<file path="config.mk">
export PLATFORM = ihp-sg13g2
export DESIGN_NAME = pkt_rd_ctrl
export DESIGN_NICKNAME = d
export VERILOG_FILES = /design/src/rtl/pkt_rd_ctrl.sv
export SDC_FILE = /design/constraint.sdc
export NUM_CORES = 1
export LEC_CHECK = 0
export BUFFER_PORTS_ARGS = -buffer_cell sg13g2_buf_2
export CORE_ASPECT_RATIO = 1.75
export CORE_UTILIZATION = 50
export DETAILED_ROUTE_END_ITERATION = 10
export GPL_TIMING_DRIVEN = 0
export PLACE_DENSITY = 0.73
export SYNTH_ARGS = -nofsm -noshare
export SYNTH_HDL_FRONTEND = slang
export SYNTH_SLANG_ARGS = --single-unit
</file>
<file path="constraint.sdc">
create_clock -name clk -period 2.9 [get_ports clk]
set_input_delay 0.58 -clock clk [delete_from_list [all_inputs] [get_ports clk]]
set_output_delay 0.58 -clock clk [all_outputs]
set_load 0.05 [all_outputs]
</file>
<file path="src/rtl/pkt_rd_ctrl.sv">
// pkt_rd_ctrl: Avalon-MM burst read master that fetches one captured packet record
// (4-word header followed by ceil(len/4) payload words) and pushes the payload into a
// downstream FIFO. Only one read burst is outstanding at a time.
`timescale 1ns/1ps

module pkt_rd_ctrl #(
    parameter int unsigned MAX_BURST     = 16,
    parameter int unsigned FIFO_DEPTH    = 512,
    parameter int unsigned MAX_PKT_BYTES = 2048
) (
    input  logic                          clk,
    input  logic                          reset,
    // Control interface
    input  logic                          rd_ctrl,
    input  logic [31:0]                   read_address,
    output logic                          rd_ctrl_rdy,
    output logic                          rd_err,
    output logic [31:0]                   pkt_seconds,
    output logic [31:0]                   pkt_nanosec,
    output logic [31:0]                   pkt_len,
    output logic [31:0]                   next_address,
    // Downstream FIFO
    output logic [31:0]                   fifo_in,
    output logic                          wr_to_fifo,
    input  logic [$clog2(FIFO_DEPTH)-1:0] usedw,
    // Avalon-MM read master
    output logic [31:0]                   address,
    output logic                          read,
    output logic [15:0]                   burstcount,
    input  logic [31:0]                   readdata,
    input  logic                          readdatavalid,
    input  logic                          waitrequest
);

    typedef enum logic [2:0] {
        StIdle,
        StHdrReq,
        StHdrWait,
        StCheck,
        StDataReq,
        StDataWait,
        StDone,
        StErr
    } state_e;

    state_e      state;
    logic [31:0] base_addr;   // record header address latched at start
    logic [31:0] len2;        // second copy of the length word
    logic [31:0] data_addr;   // byte address of the next payload burst
    logic [15:0] words_left;  // payload words still to be requested
    logic [15:0] beats_left;  // beats outstanding in the current data burst
    logic [1:0]  hdr_beat;    // header word index being received

    logic [15:0] burst_words;
    logic [31:0] fifo_space;
    logic        room_ok;
    logic        hdr_err;
    logic [31:0] burst_bytes;
    logic [15:0] words_after;

    // Burst sizing, FIFO headroom and header validity
    always_comb begin
        burst_words = (words_left > 16'(MAX_BURST)) ? 16'(MAX_BURST) : words_left;
        fifo_space  = 32'(FIFO_DEPTH) - 32'd1 - 32'(usedw);
        // Two spare entries cover the registered push and the usedw update lag.
        room_ok     = fifo_space >= (32'(burst_words) + 32'd2);
        hdr_err     = (pkt_len != len2) || (pkt_len == 32'd0) ||
                      (pkt_len > 32'(MAX_PKT_BYTES));
        burst_bytes = {14'd0, burstcount, 2'b00};
        words_after = words_left - burstcount;
    end

    // Control FSM with registered Avalon, FIFO and status outputs
    always_ff @(posedge clk or negedge reset) begin
        if (!reset) begin
            state        <= StIdle;
            base_addr    <= 32'd0;
            len2         <= 32'd0;
            data_addr    <= 32'd0;
            words_left   <= 16'd0;
            beats_left   <= 16'd0;
            hdr_beat     <= 2'd0;
            rd_ctrl_rdy  <= 1'b0;
            rd_err       <= 1'b0;
            pkt_seconds  <= 32'd0;
            pkt_nanosec  <= 32'd0;
            pkt_len      <= 32'd0;
            next_address <= 32'd0;
            fifo_in      <= 32'd0;
            wr_to_fifo   <= 1'b0;
            address      <= 32'd0;
            read         <= 1'b0;
            burstcount   <= 16'd0;
        end else begin
            // Strobes are single-cycle unless re-asserted below.
            wr_to_fifo  <= 1'b0;
            rd_ctrl_rdy <= 1'b0;
            rd_err      <= 1'b0;

            unique case (state)
                StIdle: begin
                    if (rd_ctrl) begin
                        base_addr  <= read_address;
                        address    <= read_address;
                        burstcount <= 16'd4;
                        read       <= 1'b1;
                        state      <= StHdrReq;
                    end
                end

                StHdrReq: begin
                    // read/address/burstcount stay put until the slave takes the command.
                    if (!waitrequest) begin
                        read     <= 1'b0;
                        hdr_beat <= 2'd0;
                        state    <= StHdrWait;
                    end
                end

                StHdrWait: begin
                    if (readdatavalid) begin
                        unique case (hdr_beat)
                            2'd0: pkt_seconds <= readdata;
                            2'd1: pkt_nanosec <= readdata;
                            2'd2: pkt_len     <= readdata;
                            2'd3: len2        <= readdata;
                        endcase
                        hdr_beat <= hdr_beat + 2'd1;
                        if (hdr_beat == 2'd3) begin
                            state <= StCheck;
                        end
                    end
                end

                StCheck: begin
                    if (hdr_err) begin
                        next_address <= base_addr + 32'd16;
                        rd_ctrl_rdy  <= 1'b1;
                        rd_err       <= 1'b1;
                        state        <= StErr;
                    end else begin
                        words_left <= 16'((pkt_len + 32'd3) >> 2);
                        data_addr  <= base_addr + 32'd16;
                        state      <= StDataReq;
                    end
                end

                StDataReq: begin
                    if (read) begin
                        if (!waitrequest) begin
                            read       <= 1'b0;
                            beats_left <= burstcount;
                            state      <= StDataWait;
                        end
                    end else if (room_ok) begin
                        // Once raised, read is held until accepted regardless of usedw.
                        read       <= 1'b1;
                        address    <= data_addr;
                        burstcount <= burst_words;
                    end
                end

                StDataWait: begin
                    if (readdatavalid) begin
                        fifo_in    <= readdata;
                        wr_to_fifo <= 1'b1;
                        beats_left <= beats_left - 16'd1;
                        if (beats_left == 16'd1) begin
                            data_addr  <= data_addr + burst_bytes;
                            words_left <= words_after;
                            if (words_after == 16'd0) begin
                                next_address <= data_addr + burst_bytes;
                                rd_ctrl_rdy  <= 1'b1;
                                state        <= StDone;
                            end else begin
                                state <= StDataReq;
                            end
                        end
                    end
                end

                StDone: begin
                    state <= StIdle;
                end

                StErr: begin
                    state <= StIdle;
                end

                default: begin
                    state <= StIdle;
                end
            endcase
        end
    end

endmodule

</file>
==> flow_summary.yaml, run 1 <==
synthesis:
  ys.flop_type: "dfrbpq_1"
  ys_seq_area_frac: 0.520
  synth_area_um2: 31500
  syn-mean-instance-area_um2: 19.9
  synth_cells: 1581
  yosys_warnings: 1
  synth_cell_types: 38
  ys_ff_latch: 334
grt:
  gr-total-overflow: 0
  grt_pass1_wl_mm: 110
  antenna_found_initial: 0
  grt_max_degree: 9
  grt_pass1_vias: 13663
  groute.usage.overall: 0.121
power:
  powerDensity_nw_per_um2: 558
  p_leak_uw: 1.85
  ir_drop_mv: 6.15
critical_path:
  required_ns: 3.06
  worstPathMaxFanout: 8
  start_kind: "flip-flop"
  crit_type: "reg2reg"
  cp-startpoint: "state[2]$_DFFE_PN0P_"
  reg2reg_from: "state[2]$_DFFE_PN0P_"
  r2r_end: "address[29]$_DFFE_PN0P_"
  reg2regPathDepth: 14
  worstPathArrival_ns: 2.79
  end_kind: "flip-flop"
  regToRegSetupSlack_ns: 0.27
drt:
  drc: 0
  wl_metal2_mm: 40.1
  via_per_inst: 6.73
  drtIter0Drc: 969
  antenna_left: 0
  routed-wl-metal4_mm: 6.98
  routed-via-count: 13549
  totalWireLength_mm: 76.6
  drt_pass1_iterations: 5
  avgRoutedWirePerCell_um: 38.1
  wl_metal3_mm: 29.5
min_path:
  hold_start: "beats_left[15]$_DFFE_PN0P_"
  hold_depth: 2
  hold_path_class: "reg2reg"
  hold-path-endpoint: "beats_left[15]$_DFFE_PN0P_"
clock_network:
  cts.hold.buffers_added: 0
  clockBufferDepth: 3
  clk_pin_slew_worst_paths_ns: 0.03
  clock_latency_ns: 0.28
  cts_tree: "done"
  cts_sinks: 334
  root_buffer: "buf_16"
  cts_buffers: 51
  htreeDepth: 3
placement:
  gp_congestion: 0.568
  place_ws_ns: -0.341
  portBuffers: 244
  hpwl_mm: 61.8
layout:
  multi_input_area_um2: 12800
  syn_to_final_growth_pct: 18.3
  register_area_um2: 16400
  final_util: 0.599
  antenna_cells: 0
  final.fill_count: 3049
  drive_above_1_share: 0.218
  nNetsFinal: 2086
timing:
  drv_slew: 0
  skew_ns: 0.00842
  hold_violations: 0
  fmax_mhz: 381
  drv_fanout: 0
  setup_violations: 0
  postLayoutSetupSlackWorst_ns: 0.273
  min_period_over_period: 0.906
  fin_crit_ns: 2.63
  rsz0062_at_grt: "no"
  worst_slew_pin_slew_ns: 0.452
  slew_headroom: 0.820
floorplan:
  die_area_um2: 82500
  fp.dieH_um: 367
  coreArea_um2: 62200
  pin_count: 290
  die_x_um: 225
  n_tap_cell: 0
  rows: 87
  start_util: 0.506
flow_run:
  cap_violations: 0
status:
  status: "finished clean"
## cell usage after synthesis (27+ instances only)
library cell | number | area, um2
buf_2 | 59 | 535
inv_1 | 42 | 229
buf_1 | 114 | 827
nor3_1 | 48 | 435
o21ai_1 | 81 | 735
mux2_1 | 321 | 5820
buf_4 | 29 | 421
nand2_1 | 67 | 486
nor2_1 | 68 | 494
dfrbpq_1 | 334 | 16400
nand3_1 | 27 | 245
a21oi_1 | 55 | 499
and2_1 | 31 | 281
nand4_1 | 28 | 305
xnor2_1 | 61 | 885
## repair_timing
action / in CTS / in global routing
setup endpoints to repair: 6 / 6
endpoints found under the hold margin: 0 / 0
gates resized for setup: 1 / 0
pin swaps: 0 / 1
gates cloned: 0 / 0
setup buffers: 0 / 1
## critical path, stage by stage (launching register included)
cell	delay, ns
dfrbpq_1	0.20
buf_4	0.11
buf_1	0.14
inv_1	0.14
nor4_2	0.19
buf_8	0.13
o21ai_1	0.09
a21o_1	0.14
a221oi_1	0.26
a21o_2	0.17
buf_8	0.09
buf_2	0.20
buf_8	0.13
buf_1	0.27
mux2_1	0.23
## placed cells by master (no fill, tap or decap), types with 17 or more instances in the layout
cell type,count
mux2_1,321
nor2_1,68
buf_1,232
a22oi_1,20
a21o_1,25
inv_1,42
and2_1,31
dfrbpq_1,334
nand4_1,28
a221oi_1,17
buf_2,304
a21oi_1,55
buf_16,57
xnor2_1,61
nand3_1,27
o21ai_1,81
nor3_1,48
nor4_1,21
nand2_1,67
buf_4,29
## flip-flops by register name (all words and copies together), names as in the netlist, 2 cells and up
register	flops
pkt_len	32
pkt_nanosec	32
state	3
hdr_beat	2
beats_left	16
address	32
base_addr	32
data_addr	32
len2	32
pkt_seconds	32
words_left	16
burstcount	5
fifo_in	32
next_address	32
## stage by stage
stage | TNS [ns] | total power, uW | std cells | instance area, um2 | hold WS, ns
after floorplan | 0 | 14300 | 1591 | 31600 | 0.261
after global placement | -599.51 | 16300 | 1835 | 33800 | 0.273
after detailed placement | -6.46 | 16500 | 1954 | 34600 | 0.276
after CTS | 0 | 20800 | 2012 | 37200 | 0.285
after global routing | 0 | 21500 | 2013 | 37300 | 0.318
final | 0 | 20800 | 2013 | 37300 | 0.287
## report_power, final
| group | total, uW | switching, uW | internal [uW] |
|---|---|---|---|
| Clock | 4270 | 1410 | 2860 |
| Sequential | 9290 | 627 | 8670 |
| Combinational | 7220 | 4470 | 2750 |
## final cells by class
cell class	instances	area share
Buffer	214	0.0555
Inverter	43	0.00633
Multi-Input combinational cell	989	0.344
Clock buffer	57	0.0694
Clock inverter	1	0.000195
Sequential cell	334	0.439
Timing Repair Buffer	364	0.0833
Tie cell	11	0.00214
## how the worst max path moves through the flow
stage	end	slack [ns]	cells past startpoint
2_1_floorplan	next_address[10]$_DFFE_PN0P_	1.11	9
3_3_place_gp	next_address[5]$_DFFE_PN0P_	-1.92	1
3_5_place_dp	address[28]$_DFFE_PN0P_	-0.34	12
4_1_cts	address[29]$_DFFE_PN0P_	0.13	13
5_1_grt	address[30]$_DFFE_PN0P_	0.06	14
6_report	address[29]$_DFFE_PN0P_	0.27	14
## logic make-up after synthesis
| kind of cell | after synthesis | share of synthesized area |
|---|---|---|
| AOI/OAI and AO/OA | 201 | 0.0654 |
| xor gates and xnor gates | 77 | 0.0355 |
| buffers and inverters | 257 | 0.0731 |
| DFF | 334 | 0.520 |
| muxes | 321 | 0.185 |
| other | 1 | 0.000230 |
| and+or+nand+nor | 390 | 0.121 |
## metal layers
layer,GRT usage,share of wire,vias to the layer above
Metal5,0,0.00012,-
Metal4,0.0291,0.091,6
Metal3,0.158,0.39,552
Metal2,0.318,0.52,6377
Metal1,-,-,6614
(Power assumes the default switching activity.)
==> run 2, diff against run 1 <==
--- a/config.mk
+++ b/config.mk
@@ -7,10 +7,10 @@
 export LEC_CHECK = 0
 export BUFFER_PORTS_ARGS = -buffer_cell sg13g2_buf_2
 export CORE_ASPECT_RATIO = 1.75
-export CORE_UTILIZATION = 50
+export CORE_UTILIZATION = 62
 export DETAILED_ROUTE_END_ITERATION = 10
 export GPL_TIMING_DRIVEN = 0
-export PLACE_DENSITY = 0.73
+export PLACE_DENSITY = 0.88
 export SYNTH_ARGS = -nofsm -noshare
 export SYNTH_HDL_FRONTEND = slang
 export SYNTH_SLANG_ARGS = --single-unit
==> run 2 against run 1 <==
Highest routed layer unchanged. Register-to-register slack got worse by 0.13 ns. Clock-buffer cell count unchanged. Wire length up 2.5%. Sequential share of layout area barely moved. Critical endpoint is now address[30]$_DFFE_PN0P_. Final area barely moved. Cell count stayed put.
==> flow_summary.yaml, run 2 (synthesis gave the netlist of run 1 again) <==
floorplan:
  start_util: 0.629
  fp.dieH_um: 333
  die_area_um2: 68400
  pin_count: 290
  die_x_um: 205
  rows: 78
  coreArea_um2: 50100
  n_tap_cell: 0
clock_network:
  post_cts.repair.setup_buffers: 0
  post_cts_resized: 0
  clockBufferDepth: 3
  root_buffer: "buf_16"
  cts_tree: "done"
  clk_pin_slew_worst_paths_ns: 0.02
  cts_sinks: 334
  cts_buffers: 51
  htreeDepth: 3
  clock_latency_ns: 0.28
  cts.hold.buffers_added: 0
timing:
  drv_fanout: 0
  skew_ns: 0.00898
  drv_slew: 0
  slew_headroom: 0.822
  min_period_over_period: 0.954
  fmax_mhz: 361
  holdWs_ns: 0.297
  worst_slew_pin_slew_ns: 0.447
  setup_violations: 0
  hold_violations: 0
  fin_crit_ns: 2.77
  rsz0062_at_grt: "no"
min_path:
  hold_path_class: "reg2reg"
critical_path:
  reg2regPathDepth: 13
  regToRegSetupSlack_ns: 0.14
  worstPathMaxFanout: 8
  crit_path_end: "address[30]$_DFFE_PN0P_"
  critPathSlowestCell: "buf_1"
  cp-startpoint: "usedw[7]"
  end_kind: "flip-flop"
  crit_type: "in2reg"
  reg2reg_from: "state[2]$_DFFE_PN0P_"
  crit_chain: "buf_2 > nand4_1 > nor4_2 > o21ai_1 > a21o_1 > a221oi_1 > a21o_2 > buf_8 > buf_1 > buf_8 > buf_1 > mux2_1"
  required_ns: 3.05
  start_kind: "input port"
  critical_path.top_delay_family: "buffers and inverters"
  critPathMaxStageDelay_ns: 0.36
  r2r_end: "address[30]$_DFFE_PN0P_"
  worstPathArrival_ns: 2.92
  crit_buf_inv: 5
  crit_cells: 12
power:
  powerDensity_nw_per_um2: 563
  ir_drop_mv: 6.14
  p_leak_uw: 1.14
drt:
  routed-wl-metal4_mm: 9.11
  routed-via-count: 14314
  drt_pass1_iterations: 4
  totalWireLength_mm: 78.5
  drtIter0Drc: 1292
  avgRoutedWirePerCell_um: 39.0
  drc: 0
  wl_metal2_mm: 40.5
  wl_metal3_mm: 28.8
  antenna_left: 0
  via_per_inst: 7.11
layout:
  multi_input_area_um2: 12800
  register_area_um2: 16400
  fin_cells: 2013
  layout_common_cells: "dfrbpq_1, mux2_1, buf_2"
  final.fill_count: 1869
  syn_to_final_growth_pct: 18.3
  antenna_cells: 0
  layout_commonest_cell: "dfrbpq_1"
  drive_above_1_share: 0.217
  design_area_um2: 37200
  nNetsFinal: 2086
status:
  status: "finished clean"
grt:
  antenna_found_initial: 0
  grt_max_degree: 9
  groute.usage.overall: 0.149
  grt_pass1_vias: 14078
  grt_pass1_wl_mm: 114
  gr-total-overflow: 0
placement:
  dpl_cell_area_um2: 34600
  hpwl_mm: 59.8
  placed_cells: 1955
  portBuffers: 244
  gp_congestion: 0.564
flow_run:
  cap_violations: 0
run 2: cell count changes in the layout (fill, tap and decap cells not counted):
cell | before | now
buf_8 | 13 | 12
buf_2 | 304 | 303
buf_1 | 232 | 234
run 2: through the flow:
stage / TNS (ns) / total power [uW] / setup WS, ns / utilization
after CTS: 0 / 20900 / 0.178 / 0.743
after floorplan: 0 / 14300 / 1.11 / -
after global placement: -564.31 / 16200 / -1.86 / 0.674
final: 0 / 21000 / 0.132 / 0.743
after detailed placement: -0.266 / 16500 / -0.0579 / 0.692
after global routing: 0 / 21600 / 0.0482 / 0.743
run 2: worst min-delay path, stage by stage, from the launching register on:
cell and delay, ns:
dfrbpq_1 0.17, o21ai_1 0.04, nand2_1 0.05
run 2: layer usage:
metal,vias to the layer above,GRT usage,share of wire
Metal1,6594,-,-
Metal3,776,0.185,0.37
Metal2,6931,0.395,0.52
Metal4,13,0.0419,0.12
Metal5,-,0,0.00099
run 2: where the power goes:
part           internal (uW)  switching [uW]  total, uW
clock network           2860            1420       4280
logic                   2750            4550       7300
registers               8670             707       9370
total                  14300            6680      21000
run 2: how the worst min path moves through the flow:
stage                     slack [ns]                    endpoint  cells after the start                       start
after global routing            0.32  beats_left[15]$_DFFE_PN0P_                      2  beats_left[15]$_DFFE_PN0P_
after global placement          0.28  beats_left[15]$_DFFE_PN0P_                      2  beats_left[15]$_DFFE_PN0P_
after CTS                       0.30  beats_left[15]$_DFFE_PN0P_                      2  beats_left[15]$_DFFE_PN0P_
after detailed placement        0.29  beats_left[15]$_DFFE_PN0P_                      2  beats_left[15]$_DFFE_PN0P_
after floorplan                 0.26  beats_left[15]$_DFFE_PN0P_                      2  beats_left[15]$_DFFE_PN0P_
final                           0.30  beats_left[10]$_DFFE_PN0P_                      2  beats_left[10]$_DFFE_PN0P_
run 2: layout make-up:
class                      instances  share of cell area
multi-input combinational        989               0.344
sequential                       334               0.439
inverter                          43             0.00633
tie                               11             0.00214
clock inverter                     1            0.000195
buffer                           214              0.0555
clock buffer                      57              0.0694
timing repair buffer             364              0.0828
==> run 3, diff against run 2 <==
--- a/config.mk
+++ b/config.mk
@@ -7,6 +7,7 @@
 export LEC_CHECK = 0
 export BUFFER_PORTS_ARGS = -buffer_cell sg13g2_buf_2
 export CORE_ASPECT_RATIO = 1.75
+export CORE_MARGIN = 24
 export CORE_UTILIZATION = 62
 export DETAILED_ROUTE_END_ITERATION = 10
 export GPL_TIMING_DRIVEN = 0
==> run 3 against run 2 <==
Via count grew 1.3%. Critical path type is now reg2reg. Non-clock buffer count up 4. Cell count rose by 0.20%. Critical path depth up 1. Clock skew grew 0.00062 ns. First-iteration DRC count shrank 2.1%. Highest routed layer unchanged. Worst setup slack better by 0.11 ns. Sequential share of layout area hardly changed. Global-route usage down 0.92 points. Flip-flop and latch count unchanged. Largest power group unchanged.
==> flow_summary.yaml, run 3 (synthesis gave the netlist of run 1 again) <==
grt:
  grt_max_degree: 9
  antenna_found_initial: 0
  groute.usage.overall: 0.140
  grt_pass1_vias: 14078
  gr-total-overflow: 0
  grt_pass1_wl_mm: 118
floorplan:
  coreArea_um2: 50100
  die_x_um: 218
  fp.dieH_um: 346
  pin_count: 290
  die_area_um2: 75600
  rows: 78
  n_tap_cell: 0
  start_util: 0.629
clock_network:
  cts_sinks: 334
  post_cts_resized: 0
  cts_buffers: 51
  root_buffer: "buf_16"
  post_cts.repair.setup_buffers: 0
  clockBufferDepth: 3
  cts_tree: "done"
  htreeDepth: 3
  clock_latency_ns: 0.28
  cts.hold.buffers_added: 0
  clk_pin_slew_worst_paths_ns: 0.03
power:
  p_leak_uw: 1.14
  p_total_uw: 21100
  ir_drop_mv: 4.60
  powerDensity_nw_per_um2: 565
placement:
  dpl_cell_area_um2: 34700
  gp_congestion: 0.576
  portBuffers: 244
  hpwl_mm: 61.4
layout:
  design_area_um2: 37300
  final_util: 0.744
  final.fill_count: 1860
  layout_common_cells: "dfrbpq_1, mux2_1, buf_2"
  drive_above_1_share: 0.217
  nNetsFinal: 2090
  layout_commonest_cell: "dfrbpq_1"
  syn_to_final_growth_pct: 18.4
  antenna_cells: 0
critical_path:
  worstPathArrival_ns: 2.82
  end_kind: "flip-flop"
  critPathMaxStageDelay_ns: 0.30
  worstPathMaxFanout: 8
  critical_path.top_delay_family: "buffers and inverters"
  crit_chain: "buf_4 > buf_1 > inv_1 > nor4_2 > o21ai_1 > a21o_1 > a221oi_1 > a21o_2 > buf_8 > buf_2 > buf_8 > buf_1 > mux2_1"
  critPathSlowestCell: "nor4_2"
  crit_type: "reg2reg"
  required_ns: 3.06
  crit_buf_inv: 7
  start_kind: "flip-flop"
drt:
  drt_pass1_iterations: 5
  routed-via-count: 14496
  via_per_inst: 7.19
  drtIter0Drc: 1265
  avgRoutedWirePerCell_um: 40.5
  totalWireLength_mm: 81.7
  drc: 0
  antenna_left: 0
timing:
  rsz0062_at_grt: "no"
  final.setup.tns_ns: 0
  min_period_over_period: 0.918
  drv_slew: 0
  holdWs_ns: 0.298
  hold_violations: 0
  setup_violations: 0
  drv_fanout: 0
  fin_crit_ns: 2.66
  fmax_mhz: 376
  slew_headroom: 0.855
  skew_ns: 0.00960
  worst_slew_pin_slew_ns: 0.364
flow_run:
  cap_violations: 0
min_path:
  hold_path_class: "reg2reg"
status:
  status: "finished clean"
==> run 3: changes by cell type in the layout (fill, tap and decap cells not counted) <==
cell,delta
buf_2,+1
buf_1,+3
==> run 3: routing by layer <==
layer | vias up | GRT usage | wire length, um | share of wire
Metal3 | 899 | 0.181 | 31100 | 0.38
Metal4 | 6 | 0.0332 | 9220 | 0.11
Metal1 | 6607 | - | - | -
Metal2 | 6984 | 0.369 | 41400 | 0.51
Metal5 | - | 0 | 24 | 0.00029
==> run 3: area by class of cell <==
class,instances,area (um2),share of cell area
repair buffers,368,3120,0.0836
multi-input cells,989,12800,0.344
inverters,43,236,0.00633
plain buffers,214,2070,0.0555
clock buffers,57,2590,0.0694
clock inverters,1,7.26,0.000195
tie cells,11,79.8,0.00214
flip-flops and latches,334,16400,0.439
==> run 3: per-stage QoR <==
step | setup WS [ns] | std cells
after floorplan | 1.11 | 1591
after global placement | -1.91 | 1835
after detailed placement | -0.109 | 1959
after CTS | 0.128 | 2017
after global routing | 0.149 | 2017
final | 0.238 | 2017
==> run 3: path summary, 6_finish.rpt <==
check	start	end	slack, ns	cells after the start
worst min register to register	beats_left[9]$_DFFE_PN0P_	beats_left[9]$_DFFE_PN0P_	0.30	2
max in group asynchronous	reset	fifo_in[1]$_DFFE_PN0P_	1.14	6
min in group asynchronous	reset	len2[26]$_DFFE_PN0P_	1.00	3
worst max-delay path	state[2]$_DFFE_PN0P_	address[30]$_DFFE_PN0P_	0.24	13
worst min-delay path	beats_left[9]$_DFFE_PN0P_	beats_left[9]$_DFFE_PN0P_	0.30	2
worst max register to register	state[2]$_DFFE_PN0P_	address[30]$_DFFE_PN0P_	0.24	13
==> run 3: power breakdown <==
group	internal [uW]	switching (uW)	total, uW
Combinational	2750	4650	7400
Clock	2860	1420	4280
Sequential	8670	727	9390
==> run 3: worst reg2reg max path, delay by kind of cell, from the launching register on <==
family | cells | stage delay [ns]
AOI/OAI and AO/OA | 4 | 0.66
buffers and inverters | 7 | 1.13
DFF | 1 | 0.19
muxes | 1 | 0.25
and+or+nand+nor | 1 | 0.30
